--- src/rtl/uart_receiver.sv ---
`timescale 1ns / 1ps
// uart_receiver
//
// Serial-to-parallel UART receiver for 8E1 frames: 1 start bit, 8 data bits LSB first,
// 1 even-parity bit and 1 stop bit. RxD is oversampled at 16x the selected baud rate.
// Each completed frame produces a one-cycle strobe on either Rx_VALID or the error pair,
// one clk after the mid-stop-bit sample.
//
// Parameters:
//   CLK_HZ       system clock frequency; sample-tick divisors are derived from it
//
// Ports:
//   clk          system clock, rising edge
//   reset        asynchronous, active-high reset
//   RxD          serial line input (asynchronous, idles high)
//   baud_select  rate code: 0=300 1=1200 2=4800 3=9600 4=19200 5=38400 6=57600 7=115200
//   Rx_EN        receiver enable; low forces idle and aborts any partial frame
//   Rx_DATA      last received byte, updated on every completed frame
//   Rx_VALID     one-cycle pulse for a frame without parity or stop error
//   Rx_PERROR    one-cycle pulse when the even-parity check fails
//   Rx_FERROR    one-cycle pulse when the stop bit is sampled low

module uart_receiver #(
  parameter int unsigned CLK_HZ = 100000000
) (
  input  logic       clk,
  input  logic       reset,
  input  logic       RxD,
  input  logic [2:0] baud_select,
  input  logic       Rx_EN,
  output logic [7:0] Rx_DATA,
  output logic       Rx_VALID,
  output logic       Rx_PERROR,
  output logic       Rx_FERROR
);

  // round(CLK_HZ / (16 * baud)) with integer arithmetic
  function automatic logic [15:0] tick_div(input int unsigned baud);
    int unsigned d;
    d = (CLK_HZ + 8 * baud) / (16 * baud);
    return d[15:0];
  endfunction

  localparam logic [15:0] Div300    = tick_div(300);
  localparam logic [15:0] Div1200   = tick_div(1200);
  localparam logic [15:0] Div4800   = tick_div(4800);
  localparam logic [15:0] Div9600   = tick_div(9600);
  localparam logic [15:0] Div19200  = tick_div(19200);
  localparam logic [15:0] Div38400  = tick_div(38400);
  localparam logic [15:0] Div57600  = tick_div(57600);
  localparam logic [15:0] Div115200 = tick_div(115200);

  typedef enum logic [2:0] {
    StIdle,
    StStart,
    StData,
    StParity,
    StStop
  } state_e;

  state_e state_q, state_d;

  // Input synchronizer and edge-detect history
  logic rx_meta_q;
  logic rx_s;
  logic rx_prev_q;
  logic fall;

  // Timing and datapath state
  logic [2:0]  baud_q;
  logic [15:0] div_cnt_q;
  logic [15:0] div_max;
  logic        tick;
  logic [3:0]  os_cnt_q;
  logic [2:0]  bit_cnt_q;
  logic [7:0]  shift_q;
  logic        parity_q;

  // FSM-decoded control strobes
  logic start_det;
  logic mid_start;
  logic sample_data;
  logic sample_par;
  logic eval;

  logic perr_calc;
  logic ferr_calc;

  //--------------------------------------------------------------------------
  // Synchronizer: both flops reset to the idle line level so that reset
  // release on an idle line never looks like a start edge.
  //--------------------------------------------------------------------------
  always_ff @(posedge clk or posedge reset) begin
    if (reset) begin
      rx_meta_q <= 1'b1;
      rx_s      <= 1'b1;
      rx_prev_q <= 1'b1;
    end else begin
      rx_meta_q <= RxD;
      rx_s      <= rx_meta_q;
      rx_prev_q <= rx_s;
    end
  end

  assign fall = rx_prev_q & ~rx_s;

  //--------------------------------------------------------------------------
  // Tick generator: divisor chosen by the rate latched at the start edge
  //--------------------------------------------------------------------------
  always_comb begin
    div_max = Div115200 - 16'd1;
    unique case (baud_q)
      3'd0: div_max = Div300    - 16'd1;
      3'd1: div_max = Div1200   - 16'd1;
      3'd2: div_max = Div4800   - 16'd1;
      3'd3: div_max = Div9600   - 16'd1;
      3'd4: div_max = Div19200  - 16'd1;
      3'd5: div_max = Div38400  - 16'd1;
      3'd6: div_max = Div57600  - 16'd1;
      3'd7: div_max = Div115200 - 16'd1;
    endcase
  end

  assign tick = (div_cnt_q == div_max);

  //--------------------------------------------------------------------------
  // FSM: state register
  //--------------------------------------------------------------------------
  always_ff @(posedge clk or posedge reset) begin
    if (reset) begin
      state_q <= StIdle;
    end else begin
      state_q <= state_d;
    end
  end

  //--------------------------------------------------------------------------
  // FSM: next state
  //--------------------------------------------------------------------------
  always_comb begin
    state_d = state_q;
    if (!Rx_EN) begin
      state_d = StIdle;
    end else begin
      unique case (state_q)
        StIdle: begin
          if (fall) state_d = StStart;
        end
        StStart: begin
          // Mid-start sample: a high line here was only a glitch
          if (tick && os_cnt_q == 4'd7) state_d = rx_s ? StIdle : StData;
        end
        StData: begin
          if (tick && os_cnt_q == 4'd15 && bit_cnt_q == 3'd7) state_d = StParity;
        end
        StParity: begin
          if (tick && os_cnt_q == 4'd15) state_d = StStop;
        end
        StStop: begin
          // Leave at mid-stop so a following start edge is never missed
          if (tick && os_cnt_q == 4'd15) state_d = StIdle;
        end
        default: state_d = StIdle;
      endcase
    end
  end

  //--------------------------------------------------------------------------
  // FSM: control outputs
  //--------------------------------------------------------------------------
  always_comb begin
    start_det   = 1'b0;
    mid_start   = 1'b0;
    sample_data = 1'b0;
    sample_par  = 1'b0;
    eval        = 1'b0;
    if (Rx_EN) begin
      unique case (state_q)
        StIdle:   start_det   = fall;
        StStart:  mid_start   = tick && (os_cnt_q == 4'd7);
        StData:   sample_data = tick && (os_cnt_q == 4'd15);
        StParity: sample_par  = tick && (os_cnt_q == 4'd15);
        StStop:   eval        = tick && (os_cnt_q == 4'd15);
        default: ;
      endcase
    end
  end

  //--------------------------------------------------------------------------
  // Counters, rate latch and shift register
  //--------------------------------------------------------------------------
  always_ff @(posedge clk or posedge reset) begin
    if (reset) begin
      baud_q    <= 3'd0;
      div_cnt_q <= 16'd0;
      os_cnt_q  <= 4'd0;
      bit_cnt_q <= 3'd0;
      shift_q   <= 8'h00;
      parity_q  <= 1'b0;
    end else if (state_q == StIdle || !Rx_EN) begin
      // Counters sit at zero while idle so the first tick lands one full
      // divisor period after the start edge.
      div_cnt_q <= 16'd0;
      os_cnt_q  <= 4'd0;
      bit_cnt_q <= 3'd0;
      if (start_det) baud_q <= baud_select;
    end else begin
      div_cnt_q <= tick ? 16'd0 : div_cnt_q + 16'd1;
      if (tick) os_cnt_q <= mid_start ? 4'd0 : os_cnt_q + 4'd1;
      if (sample_data) begin
        shift_q[bit_cnt_q] <= rx_s;
        bit_cnt_q          <= bit_cnt_q + 3'd1;
      end
      if (sample_par) parity_q <= rx_s;
    end
  end

  //--------------------------------------------------------------------------
  // Frame evaluation, registered one clk after the stop sample
  //--------------------------------------------------------------------------
  assign perr_calc = (^shift_q) ^ parity_q;
  assign ferr_calc = ~rx_s;

  always_ff @(posedge clk or posedge reset) begin
    if (reset) begin
      Rx_DATA   <= 8'h00;
      Rx_VALID  <= 1'b0;
      Rx_PERROR <= 1'b0;
      Rx_FERROR <= 1'b0;
    end else begin
      Rx_VALID  <= 1'b0;
      Rx_PERROR <= 1'b0;
      Rx_FERROR <= 1'b0;
      if (eval) begin
        Rx_DATA   <= shift_q;
        Rx_VALID  <= ~perr_calc & ~ferr_calc;
        Rx_PERROR <= perr_calc;
        Rx_FERROR <= ferr_calc;
      end
    end
  end

endmodule

--- config.mk ---
export PLATFORM = ihp-sg13g2
export DESIGN_NAME = uart_receiver
export DESIGN_NICKNAME = d
export VERILOG_FILES = /design/src/rtl/uart_receiver.sv
export SDC_FILE = /design/constraint.sdc
export NUM_CORES = 1
export LEC_CHECK = 0
export ABC_AREA = 1
export BUFFER_PORTS_ARGS = -buffer_cell sg13g2_buf_2
export CAP_MARGIN = 10
export CORE_MARGIN = 20
export CORE_UTILIZATION = 23
export CTS_CLUSTER_SIZE = 4
export DETAILED_ROUTE_END_ITERATION = 8
export PLACE_DENSITY_LB_ADDON = 0.3
export SYNTH_ARGS = -nofsm -noshare
export SYNTH_HDL_FRONTEND = slang
export SYNTH_SLANG_ARGS = --single-unit
--- constraint.sdc ---
create_clock -name clk -period 2 [get_ports clk]
set_input_delay 0 -clock clk [delete_from_list [all_inputs] [get_ports clk]]
set_output_delay 0 -clock clk [all_outputs]
set_load 0.01 [all_outputs]
Word level (Yosys, flattened, before mapping). Memories as Yosys holds them, arrays and structs flattened. Index checks and enable logic that the tools add are counted.

Bitwise logic cells: 6. Add/sub/neg operators: 3. Magnitude comparators: 2. Reduce and logical (&&, ||, !) cells: 14. Equality and inequality tests: 13. Muxes and demuxes: 31.

Operators with widths (number): 16-bit 2-to-1 mux (2); 3-bit 2-to-1 mux (8); 16-bit by 1-bit adder with 16-bit output, second input constant (1); 16-bit == test (1); 3-bit != test, second input constant (5); 3-bit case mux with 5 select lines (1); 1-bit 2-to-1 mux (14); 4-bit 2-to-1 mux (3); 8-bit bitwise mux (1); 8-bit parity (1); 3-bit by 2-bit == test with 1-bit output, second input constant (2); 3-bit == test, second input constant (2); 2-bit AND reduction (3); 5-bit AND reduction (1); 4-bit by 1-bit adder with 4-bit output, second input constant (1); 4-bit by 3-bit == test with 1-bit output, second input constant (1); 4-bit == test, second input constant (1); 1-bit logical AND (4); 3-bit by 4-bit < comparator with 1-bit output, second input constant (1); 2-bit nonzero test (2); 3-bit by 1-bit adder with 3-bit output, second input constant (1); 1-bit demux with 3-bit select (1); 3-bit by 1-bit == test with 1-bit output, second input constant (1); 3-bit by 1-bit >= comparator with 1-bit output, second input constant (1); other kinds (7) (10).

Word-level logic and storage cells: 84. Register bits: 52. Memory bits (read-only): 104. Memories: 1. Input bits: 7.

Memories: (no name shown) (words 8, width 13, rd ports 1, clocked after Yosys merged registers in 0, wr ports 0, line 112) `unique case (baud_q)`.

Logic depth before layout (Yosys ltp). Gate-level depths: netlist (run 1). An unclocked memory read counts as a cell.

Word-level depth: 8. Depth in mapped cells: 16. Depth with buffers taken out: 16.

Worst setup path after synthesis (run 1). No wires, ideal clock.

Path kind: register to register. From: reg baud_q[1]. To: reg Rx_DATA[0]. Data arrival time: 1.312 ns. Cell stages (with the launch flop): 13. Setup time: 0.118 ns. Clock period less this slack: 1.430 ns. Data required time: 1.882 ns. Path buffers: 2. Slack: 0.570 ns. Cells stage by stage: dfrbpq_1 -> buf_8 -> nand3_1 -> nand3_1 -> nand2_1 -> nor2_1 -> nand2_1 -> nor2_2 -> nand3_1 -> inv_2 -> nand3_1 -> buf_4 -> mux2_1.

Cells in the longest elaborated chain, start to end: 5.

RTL lines: from (decl) (line 70) `logic [2:0] baud_q;`; from (signal assigned) (line 206) `if (start_det) baud_q <= baud_select;`; memory read 8 x 13 bit; 16-bit == test (line 124) `assign tick = (div_cnt_q == div_max);`; 1-bit logical AND (line 183) `StStop: eval = tick && (os_cnt_q == 4'd15);`; 1-bit 2-to-1 mux (line 178) `unique case (state_q)`; 1-bit 2-to-1 mux (line 177) `if (Rx_EN) begin`; to (signal assigned) (line 235) `Rx_DATA <= shift_q;`; to (decl) (line 31) `output logic [7:0] Rx_DATA,`.

No other way between the ends. A chain may end at the register's enable or synchronous reset.

Final worst setup path (run 1).
From: reg baud_q[1]. To: reg Rx_DATA[6].

Same word-level chain as after synthesis.

==> load_flow_metrics.sql, run 1 <==
INSERT INTO impl_metrics (metric_group, metric, value, unit) VALUES
('route', 'routedWlPerCell', '21.1', 'µm'),
('placement', 'placed_cells_incl_taps', '391', ''),
('grt', 'grt_util_metal3', '0.0595', ''),
('worst_hold_path', 'timing.hold.worst_path_depth', '2', ''),
('critical_path', 'cp_top_family', 'simple AND/OR/NAND/NOR gates', ''),
('synth', 'syn-mean-instance-area', '14.5', 'µm²'),
('timing', 'tightest_slew', '0.368', 'ns'),
('timing', 'final_max_slew_viol_count', '0', ''),
('grt', 'globalRoute.totalOverflow', '0', ''),
('finish', 'register_area', '2550', 'µm²'),
('clock_tree', 'clkTransAtPathRegs', '0.03', 'ns'),
('finish', 'instances_no_fill', '407', ''),
('critical_path', 'r2r_slack', '0.17', 'ns'),
('critical_path', 'critical_path_class', 'reg2reg', ''),
('route', 'detail_route.vias_per_cell', '5.70', ''),
('timing', 'max-slew-margin-rel', '0.853', ''),
('grt', 'globalRouteTotalUtil', '0.0332', ''),
('synth', 'synthesis.nets', '371', ''),
('clock_tree', 'cts_htree_levels', '3', ''),
('placement', 'dp_hpwl', '6730', 'µm'),
('clock_tree', 'ctsRootBufferMaster', 'buf_8', ''),
('route', 'vias', '2318', ''),
('synth', 'yosys_register_bits', '52', ''),
('power', 'power_density', '480', 'nW/µm²'),
('timing', 'clock.fmax', '548', 'MHz'),
('worst_hold_path', 'worstHoldStart', 'baud_select[1]', ''),
('floorplan', 'start_util', '0.237', ''),
('timing', 'hold-worst-slack', '0.0482', 'ns'),
('worst_hold_path', 'timing.hold.worst_endpoint', 'baud_q[1]', ''),
('grt', 'grt_metal4_usage', '0', ''),
('clock_tree', 'cts_buffers', '9', ''),
('timing', 'finalSetupTns', '0', 'ns'),
('critical_path', 'cpMostUsedCell', 'nand2_1', ''),
('critical_path', 'crit_path_end_kind', 'register', ''),
('floorplan', 'pin_count', '18', ''),
('timing', 'post-route-period-util', '0.913', ''),
('floorplan', 'die_height', '191', 'µm'),
('power', 'power.static_leakage', '1050', 'nW'),
('finish', 'area_of_the_multi_input_gates', '2380', 'µm²'),
('critical_path', 'reg_to_reg_end', 'Rx_DATA[6]', ''),
('power', 'max_rail_drop_vdd', '5850', 'µV'),
('synth', 'yosysWarningCount', '1', ''),
('finish', 'final_common_cell', 'nand2_1', ''),
('placement', 'routability_congestion_estimate', '0.466', ''),
('synth', 'post_synthesis_instance_total', '364', ''),
('route', 'antenna_left', '0', ''),
('floorplan', 'floorplan.tapcells', '0', ''),
('finish', 'drive_above_1_share', '0.128', ''),
('critical_path', 'timing.critical_path.fanout_max', '8', ''),
('clock_tree', 'post-cts-setup-buffer-count', '0', ''),
('critical_path', 'path_cells', 'buf_1 > nand2_1 > nand2_1 > nand2_1 > nand2_1 > nand2_1 > nor2_1 > nand2_1 > nor2_2 > nand3_1 > inv_2 > nand3_1 > buf_4 > mux2_1', ''),
('floorplan', 'design.die.area', '36600', 'µm²'),
('run_status', 'outcome', 'complete, no violations', ''),
('finish', 'num-fill-cells', '1550', ''),
('clock_tree', 'tritoncts', 'done', ''),
('grt', 'grt_start_max_net_pins', '9', ''),
('route', 'first_iter_violations', '93', ''),
('grt', 'antenna_found_initial', '0', ''),
('synth', 'synth.lib_cells_used.distinct', '28', ''),
('critical_path', 'required_time_of_the_critical_path', '2.06', 'ns'),
('grt', 'first_global_vias', '2372', ''),
('critical_path', 'reg2regPathDepth', '14', ''),
('flow_run', 'maxCapViolations', '0', ''),
('floorplan', 'core_area', '22300', 'µm²'),
('grt', 'globalRoute.busiestLayer', 'Metal2', ''),
('critical_path', 'worst_ep_arrival_time', '1.89', 'ns'),
('finish', 'most-common-layout-cells', 'nand2_1, dfrbpq_1, nor2_1', ''),
('synth', 'synth_seq_area_share', '0.483', ''),
('timing', 'unrepaired_setup_endpoints_after_global_routing', 'true', ''),
('finish', 'syn_to_final_growth', '8.77', '%'),
('critical_path', 'cp_slowest_stage_delay', '0.27', 'ns');
-- synthesized netlist by cell type --
cell type / instances / share of area
nand2_1: 75 / 0.10
buf_8: 3 / 0.013
nand3b_1: 1 / 0.0024
and3_1: 1 / 0.0024
nor3_1: 25 / 0.043
nor2b_1: 5 / 0.0086
nor2b_2: 1 / 0.0024
inv_1: 39 / 0.040
and2_1: 1 / 0.0017
nand4_1: 7 / 0.014
nand2_2: 9 / 0.019
buf_1: 3 / 0.0041
nand2b_1: 3 / 0.0052
a21o_1: 1 / 0.0024
mux2_1: 9 / 0.031
a21oi_1: 11 / 0.019
inv_2: 2 / 0.0028
nor3_2: 2 / 0.0062
buf_4: 1 / 0.0028
o21ai_1: 10 / 0.017
buf_2: 1 / 0.0017
nor2_1: 53 / 0.073
nor2_2: 9 / 0.019
inv_4: 1 / 0.0021
xor2_1: 3 / 0.0083
nand3_1: 26 / 0.045
dfrbpq_1: 52 / 0.48
xnor2_1: 10 / 0.028
-- flip-flops by register name (all words and copies together) (netlist names) --
register	count
rx_meta_q	1
rx_s	1
div_cnt_q	16
os_cnt_q	4
Rx_FERROR	1
Rx_DATA	8
baud_q	3
Rx_VALID	1
shift_q	8
bit_cnt_q	3
state_q	3
parity_q	1
Rx_PERROR	1
rx_prev_q	1
-- timing repair --
action / in CTS / in global routing
hold buffers: 3 / 0
setup endpoints to repair: 0 / 4
hold endpoints to repair: 3 / 0
gates resized for setup: 0 / 1
-- worst register-to-register path, stage by stage, from the launching register on --
cell,delay (ns)
dfrbpq_1,0.27
buf_1,0.18
nand2_1,0.10
nand2_1,0.05
nand2_1,0.05
nand2_1,0.06
nand2_1,0.07
nor2_1,0.08
nand2_1,0.07
nor2_2,0.08
nand3_1,0.14
inv_2,0.06
nand3_1,0.21
buf_4,0.17
mux2_1,0.13
-- report_power, final --
| part | internal, mW | switching, mW |
|---|---|---|
| sequential | 1.47 | 0.0443 |
| clock | 0.337 | 0.269 |
| combinational | 0.226 | 0.406 |
-- cells by family after synthesis --
group                  count (synthesis)  synth area share
XOR/XNOR                              13            0.0358
AO/OA/AOI/OAI                         22            0.0385
flip-flops                            52             0.483
buffers and inverters                 50            0.0671
multiplexers                           9            0.0310
AND/OR/NAND/NOR                      218             0.344
-- final cells by class --
type                       count  area share
timing repair buffer          38      0.0595
multi-input combinational    262       0.414
sequential                    52       0.444
clock inverter                 4     0.00380
inverter                      42      0.0414
clock buffer                   9      0.0370
-- stage by stage --
stage / utilization / total power, mW / setup WS [ns] / area [µm²]
2_1_floorplan: - / 2.06 / 0.570 / 5270
6_report: 0.257 / 2.75 / 0.174 / 5740
5_1_grt: 0.257 / 2.90 / -0.0113 / 5740
4_1_cts: 0.257 / 2.77 / 0.161 / 5730
3_5_place_dp: 0.244 / 2.15 / 0.170 / 5450
3_3_place_gp: 0.244 / 2.15 / 0.198 / 5450
-- how the worst max path moves through the flow --
stage,from,endpoint,cells past startpoint
finish,baud_q[1],Rx_DATA[6],14
global route,baud_q[1],shift_q[4],11
CTS,baud_q[1],Rx_DATA[6],14
detailed placement,baud_q[1],Rx_DATA[6],14
global placement,baud_q[1],Rx_DATA[7],14
floorplan,baud_q[1],Rx_DATA[0],12
-- layer usage --
metal,wire length [µm],vias up
Metal2,4380,1015
Metal5,0,-
Metal3,4160,10
Metal1,-,1293
Metal4,30,0
No activity file was read; power rests on OpenSTA's default activity.
==> inputs of run 2 (changes only) <==
--- a/config.mk
+++ b/config.mk
@@ -5,7 +5,6 @@
 export SDC_FILE = /design/constraint.sdc
 export NUM_CORES = 1
 export LEC_CHECK = 0
-export ABC_AREA = 1
 export BUFFER_PORTS_ARGS = -buffer_cell sg13g2_buf_2
 export CAP_MARGIN = 10
 export CORE_MARGIN = 20
==> load_flow_metrics.sql, run 2 <==
INSERT INTO impl_metrics (metric_group, metric, value, unit) VALUES
('worst_hold_path', 'timing.hold.worst_endpoint', 'baud_q[0]', ''),
('synth', 'synth.lib_cells_used.distinct', '33', ''),
('synth', 'synth_seq_area_share', '0.491', ''),
('route', 'vias', '2096', ''),
('synth', 'syn-mean-instance-area', '17.8', 'µm²'),
('floorplan', 'floorplan.tapcells', '0', ''),
('clock_tree', 'tritoncts', 'done', ''),
('route', 'dr.pass1.iters', '4', ''),
('floorplan', 'pin_count', '18', ''),
('timing', 'tightest_slew', '0.298', 'ns'),
('clock_tree', 'clkTransAtPathRegs', '0.03', 'ns'),
('synth', 'synth_top_cells_by_count', 'dfrbpq_1, nor2_1, xnor2_1', ''),
('run_status', 'outcome', 'complete, no violations', ''),
('power', 'power_density', '471', 'nW/µm²'),
('timing', 'final_period_minus_worst_setup_slack', '1.87', 'ns'),
('critical_path', 'r2r_slack', '0.13', 'ns'),
('placement', 'placement.io_buffers', '17', ''),
('finish', 'syn_to_final_growth', '7.59', '%'),
('placement', 'placed_cells_incl_taps', '318', ''),
('finish', 'antennaDiodeCount', '0', ''),
('synth', 'yosys.cell_count.top_type', 'dfrbpq_1', ''),
('synth', 'yosysWarningCount', '1', ''),
('floorplan', 'fp-row-count', '39', ''),
('finish', 'fin_area', '5580', 'µm²'),
('grt', 'antenna_found_initial', '0', ''),
('synth', 'synth_ff_type', 'dfrbpq_1', ''),
('timing', 'max-slew-margin-rel', '0.881', ''),
('clock_tree', 'post_cts.resized_instances', '0', ''),
('flow_run', 'maxCapViolations', '0', ''),
('power', 'max_rail_drop_vdd', '2160', 'µV'),
('floorplan', 'core_area', '22100', 'µm²'),
('timing', 'fanout_violations', '0', ''),
('timing', 'unrepaired_setup_endpoints_after_global_routing', 'false', ''),
('worst_hold_path', 'holdCritPathClass', 'in2reg', ''),
('clock_tree', 'cts_htree_levels', '3', ''),
('critical_path', 'worstReg2RegStart', 'baud_q[2]', ''),
('route', 'routedWlPerCell', '25.5', 'µm'),
('grt', 'grt_metal4_usage', '0', ''),
('timing', 'final-setup-viol-count', '0', ''),
('timing', 'clock.fmax', '535', 'MHz'),
('grt', 'grt_util_metal3', '0.0513', ''),
('critical_path', 'reg_to_reg_end', 'shift_q[3]', ''),
('clock_tree', 'max-clock-path-buffers', '2', ''),
('finish', 'most-common-layout-cells', 'dfrbpq_1, nor2_1, xnor2_1', ''),
('grt', 'grt_start_max_net_pins', '9', ''),
('synth', 'post_synthesis_instance_total', '291', ''),
('route', 'detail_route.vias_per_cell', '6.28', ''),
('timing', 'fin_worst_skew', '0.00348', 'ns'),
('grt', 'grt_pass1_wl', '13500', 'µm'),
('grt', 'first_global_vias', '2147', ''),
('floorplan', 'design.die.area', '36200', 'µm²'),
('clock_tree', 'ctsRootBufferMaster', 'buf_8', ''),
('critical_path', 'required_time_of_the_critical_path', '2.06', 'ns'),
('critical_path', 'crit_path_end_kind', 'register', ''),
('critical_path', 'critical_path_class', 'reg2reg', ''),
('timing', 'final-hold-violation-count', '0', ''),
('route', 'post-route-drc-count', '0', ''),
('route', 'first_iter_violations', '82', ''),
('timing', 'post-route-period-util', '0.934', ''),
('power', 'power.static_leakage', '1050', 'nW'),
('floorplan', 'horiz_die_dim', '190', 'µm'),
('finish', 'top_flop_regs', 'div_cnt_q (16), Rx_DATA (8), shift_q (8)', ''),
('route', 'routed_wirelength', '8520', 'µm'),
('critical_path', 'critical_path_startpoint_category', 'register', ''),
('grt', 'globalRoute.busiestLayer', 'Metal2', ''),
('grt', 'globalRoute.totalOverflow', '0', ''),
('finish', 'drive_above_1_share', '0.105', ''),
('placement', 'placement.cell_area', '5300', 'µm²'),
('synth', 'synth_area', '5190', 'µm²'),
('floorplan', 'die_height', '190', 'µm'),
('finish', 'top_register', 'div_cnt_q', ''),
('clock_tree', 'clkLatencyLatePin', '0.18', 'ns'),
('timing', 'finalSetupTns', '0', 'ns'),
('critical_path', 'reg2regPathDepth', '10', ''),
('clock_tree', 'cts_buffers', '9', ''),
('route', 'antenna_left', '0', ''),
('finish', 'nets', '339', ''),
('power', 'finalPower', '2.63', 'mW'),
('floorplan', 'start_util', '0.235', ''),
('worst_hold_path', 'timing.hold.worst_path_depth', '2', ''),
('finish', 'largest_register_ffs', '16', ''),
('critical_path', 'worst_ep_arrival_time', '1.93', 'ns'),
('placement', 'dp_hpwl', '6540', 'µm'),
('synth', 'netlist_top_cells_area', 'dfrbpq_1, mux2_1, xnor2_1, nor2_1, a21oi_1', ''),
('synth', 'synth_area_leader_cell', 'dfrbpq_1', ''),
('synth', 'synthesis.nets', '298', ''),
('clock_tree', 'cts_num_sinks', '52', ''),
('timing', 'final_max_slew_viol_count', '0', ''),
('grt', 'globalRoutemetal2Util', '0.0820', ''),
('worst_hold_path', 'worstHoldStart', 'baud_select[0]', ''),
('synth', 'synth_top_cell_area_share', '0.491', ''),
('placement', 'routability_congestion_estimate', '0.469', ''),
('synth', 'yosys_register_bits', '52', ''),
('grt', 'globalRouteTotalUtil', '0.0325', ''),
('critical_path', 'timing.critical_path.fanout_max', '8', ''),
('finish', 'final_common_cell', 'dfrbpq_1', ''),
('finish', 'instances_no_fill', '334', '');
run 2: changes by cell type after synthesis, moves of 9 or more:
cell,previous run,this run
nand3_1,26,9
nor3_1,25,9
nor2_1,53,32
nor4_1,0,11
xnor2_1,10,22
mux2_1,9,21
nand2_1,75,17
nand2_2,9,0
inv_1,39,17
run 2: per-stage QoR:
step                utilization  setup slack, ns  hold slack (ns)
floorplan                     -            0.406           0.0508
global placement          0.240            0.155            0.113
detailed placement        0.240            0.151            0.114
CTS                       0.253            0.145          0.00960
global route              0.253          0.00451          0.00968
finish                    0.253            0.132           0.0189
run 2: worst max path at each step:
stage,startpoint,to,slack (ns),depth (start not counted)
floorplan,baud_q[2],shift_q[5],0.41,11
global placement,baud_q[2],state_q[0],0.16,10
detailed placement,baud_q[2],shift_q[7],0.15,9
CTS,baud_q[2],shift_q[7],0.15,9
global route,div_cnt_q[4],shift_q[7],0.005,8
finish,baud_q[2],shift_q[3],0.13,10
run 2: area by class of cell:
cell class | count | area (µm²)
clock buffer | 9 | 212
clock inverter | 4 | 21.8
multi-input combinational | 210 | 2340
fill | 1518 | 16500
inverter | 17 | 92.5
timing repair buffer | 42 | 365
sequential | 52 | 2550
run 2: layer usage:
layer,part of all wire,wire (µm)
Metal2,0.54,4640
Metal3,0.44,3760
Metal4,0.013,115
Metal5,0,0
run 2: kinds of logic (layout without fill, tap and decap cells):
| kind of cell | after synthesis | after routing | share of synthesized area |
|---|---|---|---|
| xor gates and xnor gates | 31 | 31 | 0.0867 |
| buffers and inverters | 29 | 72 | 0.0573 |
| AOI/OAI and AO/OA | 34 | 34 | 0.0629 |
| and+or+nand+nor | 124 | 124 | 0.229 |
| muxes | 21 | 21 | 0.0734 |
| DFF | 52 | 52 | 0.491 |
run 2: power breakdown:
group / internal (mW) / switching, mW
logic: 0.212 / 0.282
clock network: 0.338 / 0.266
registers: 1.48 / 0.0545
total: 2.03 / 0.603
run 2: worst max-delay path, stage by stage, from the launching register on:
cell	delay [ns]
dfrbpq_1	0.21
buf_2	0.15
nor2_2	0.12
a21oi_1	0.10
a221oi_1	0.16
a21oi_1	0.11
nor2_2	0.12
nand4_1	0.26
buf_1	0.18
or4_1	0.20
mux2_1	0.14
run 2: timing repair:
| action | 4_1_cts | 5_1_grt |
|---|---|---|
| setup buffers | 0 | 0 |
| endpoints found under the hold margin | 3 | 0 |
| hold buffers | 3 | 0 |
==> inputs of run 3 (changes only) <==
==> constraint.sdc (replaced) <==
create_clock -name clk -period 2.3 [get_ports clk]
set_input_delay 0 -clock clk [delete_from_list [all_inputs] [get_ports clk]]
set_output_delay 0 -clock clk [all_outputs]
set_load 0.01 [all_outputs]
==> load_flow_metrics.sql, run 3 (same netlist as run 2, synthesis figures left out) <==
INSERT INTO impl_metrics (metric_group, metric, value, unit) VALUES
('finish', 'top_flop_regs', 'div_cnt_q (16), Rx_DATA (8), shift_q (8)', ''),
('critical_path', 'crit_path_end_kind', 'register', ''),
('finish', 'top_register', 'div_cnt_q', ''),
('timing', 'final-setup-viol-count', '0', ''),
('timing', 'fin_worst_skew', '0.00342', 'ns'),
('timing', 'final_max_slew_viol_count', '0', ''),
('grt', 'grt_start_max_net_pins', '9', ''),
('placement', 'placement.cell_area', '5280', 'µm²'),
('timing', 'final_period_minus_worst_setup_slack', '1.96', 'ns'),
('power', 'max_rail_drop_vdd', '3710', 'µV'),
('worst_hold_path', 'holdCritPathClass', 'in2reg', ''),
('grt', 'grt_pass1_wl', '13800', 'µm'),
('timing', 'post-route-period-util', '0.851', ''),
('floorplan', 'pin_count', '18', ''),
('grt', 'first_global_vias', '2180', ''),
('finish', 'drive_above_1_share', '0.103', ''),
('critical_path', 'required_time_of_the_critical_path', '2.36', 'ns'),
('critical_path', 'path_cells', 'buf_1 > nor2b_2 > a21oi_2 > xor2_1 > nor4_2 > and3_1 > nand4_1 > buf_1 > or4_1 > mux2_1', ''),
('placement', 'placement.io_buffers', '17', ''),
('timing', 'fanout_violations', '0', ''),
('critical_path', 'cp_slowest_stage_delay', '0.26', 'ns'),
('grt', 'globalRouteTotalUtil', '0.0328', ''),
('power', 'power.static_leakage', '1050', 'nW'),
('timing', 'finalSetupTns', '0', 'ns'),
('clock_tree', 'clkLatencyLatePin', '0.18', 'ns'),
('route', 'post-route-drc-count', '0', ''),
('finish', 'most-common-layout-cells', 'dfrbpq_1, nor2_1, xnor2_1', ''),
('critical_path', 'critical_path_startpoint_category', 'register', ''),
('timing', 'final-hold-violation-count', '0', ''),
('finish', 'area_of_the_multi_input_gates', '2340', 'µm²'),
('critical_path', 'reg_to_reg_end', 'shift_q[3]', ''),
('clock_tree', 'post_cts.resized_instances', '0', ''),
('route', 'routedWlPerCell', '25.1', 'µm'),
('critical_path', 'cp.buffers_inverters', '2', ''),
('finish', 'register_area', '2550', 'µm²'),
('timing', 'max-slew-margin-rel', '0.874', ''),
('critical_path', 'worstSetupStartpoint', 'baud_q[2]', ''),
('route', 'metal3RoutedLength', '3670', 'µm'),
('placement', 'dp_hpwl', '6260', 'µm'),
('clock_tree', 'tritoncts', 'done', ''),
('floorplan', 'fp-row-count', '39', ''),
('critical_path', 'crit_path_end', 'shift_q[3]', ''),
('critical_path', 'r2r_slack', '0.34', 'ns'),
('floorplan', 'die_height', '190', 'µm'),
('route', 'vias', '2089', ''),
('floorplan', 'floorplan.tapcells', '0', ''),
('timing', 'tightest_slew', '0.315', 'ns'),
('placement', 'placement.setup.worst_slack', '0.378', 'ns'),
('grt', 'antenna_found_initial', '0', ''),
('floorplan', 'start_util', '0.235', ''),
('finish', 'antennaDiodeCount', '0', ''),
('clock_tree', 'cts_num_sinks', '52', ''),
('clock_tree', 'cts_htree_levels', '3', ''),
('critical_path', 'worst_ep_arrival_time', '2.02', 'ns'),
('placement', 'routability_congestion_estimate', '0.468', ''),
('finish', 'num-fill-cells', '1524', ''),
('flow_run', 'maxCapViolations', '0', ''),
('finish', 'final_common_cell', 'dfrbpq_1', ''),
('route', 'antenna_left', '0', ''),
('critical_path', 'timing.critical_path.fanout_max', '8', ''),
('critical_path', 'cpMostUsedCell', 'buf_1', ''),
('route', 'metal2_length', '4500', 'µm'),
('clock_tree', 'ctsRootBufferMaster', 'buf_8', ''),
('finish', 'fin_area', '5560', 'µm²'),
('floorplan', 'horiz_die_dim', '190', 'µm'),
('run_status', 'outcome', 'complete, no violations', ''),
('floorplan', 'design.die.area', '36200', 'µm²'),
('critical_path', 'cp_top_family', 'simple AND/OR/NAND/NOR gates', ''),
('timing', 'setup_slack', '0.343', 'ns'),
('critical_path', 'crit_cells', '10', ''),
('route', 'first_iter_violations', '94', ''),
('route', 'dr.pass1.iters', '4', ''),
('timing', 'clock.fmax', '511', 'MHz'),
('clock_tree', 'clkTransAtPathRegs', '0.03', 'ns'),
('finish', 'syn_to_final_growth', '7.13', '%'),
('grt', 'globalRoute.totalOverflow', '0', ''),
('critical_path', 'reg2regPathDepth', '10', ''),
('finish', 'nets', '336', ''),
('critical_path', 'critical_path_class', 'reg2reg', ''),
('power', 'power_density', '410', 'nW/µm²'),
('clock_tree', 'cts_buffers', '9', ''),
('timing', 'unrepaired_setup_endpoints_after_global_routing', 'false', ''),
('critical_path', 'cpMaxStageDelayCell', 'nand4_1', ''),
('critical_path', 'worstReg2RegStart', 'baud_q[2]', ''),
('route', 'detail_route.vias_per_cell', '6.31', ''),
('route', 'routed-wl-metal4', '151', 'µm'),
('floorplan', 'core_area', '22100', 'µm²'),
('route', 'routed_wirelength', '8320', 'µm'),
('finish', 'largest_register_ffs', '16', ''),
('clock_tree', 'max-clock-path-buffers', '2', '');
## run 3: changes by cell type in the layout (fill, tap and decap cells not counted)
cell / delta
buf_2: -1
buf_1: -2
## run 3: final cells by class
cell class | count | area share
Sequential cell | 52 | 0.458
Multi-Input combinational cell | 210 | 0.422
Timing Repair Buffer | 39 | 0.0614
Clock buffer | 9 | 0.0382
Inverter | 17 | 0.0166
Clock inverter | 4 | 0.00392
## run 3: metrics by stage
step,utilization,hold slack [ns],power [mW],cells
after detailed placement,0.239,0.114,1.76,315
after CTS,0.252,0.00402,2.29,331
final,0.252,0.0162,2.28,331
after floorplan,-,0.0508,1.74,291
after global routing,0.252,0.00699,2.38,331
after global placement,0.239,0.114,1.76,315
## run 3: power by group
group / internal, mW / total [mW] / switching [mW]
Combinational: 0.180 / 0.432 / 0.252
Sequential: 1.28 / 1.33 / 0.0436
Clock: 0.293 / 0.520 / 0.226
## run 3: timing repair
| action | 4_1_cts | 5_1_grt |
|---|---|---|
| hold endpoints to repair | 3 | 0 |
| setup buffers | 0 | 0 |
| hold buffers | 3 | 0 |
## run 3: worst min path at each step
stage	start	endpoint	slack, ns	cells after the start
2_1_floorplan	RxD	rx_meta_q	0.05	1
3_3_place_gp	RxD	rx_meta_q	0.11	2
3_5_place_dp	RxD	rx_meta_q	0.11	2
4_1_cts	baud_select[0]	baud_q[0]	0.004	2
5_1_grt	baud_select[0]	baud_q[0]	0.007	2
6_report	baud_select[0]	baud_q[0]	0.02	2
## run 3: metal layers
layer / vias to the layer above / track usage / share of wire
Metal3: 30 / 0.0503 / 0.44
Metal4: 0 / 0 / 0.018
Metal5: - / 0 / 0
Metal2: 937 / 0.0848 / 0.54
Metal1: 1122 / - / -
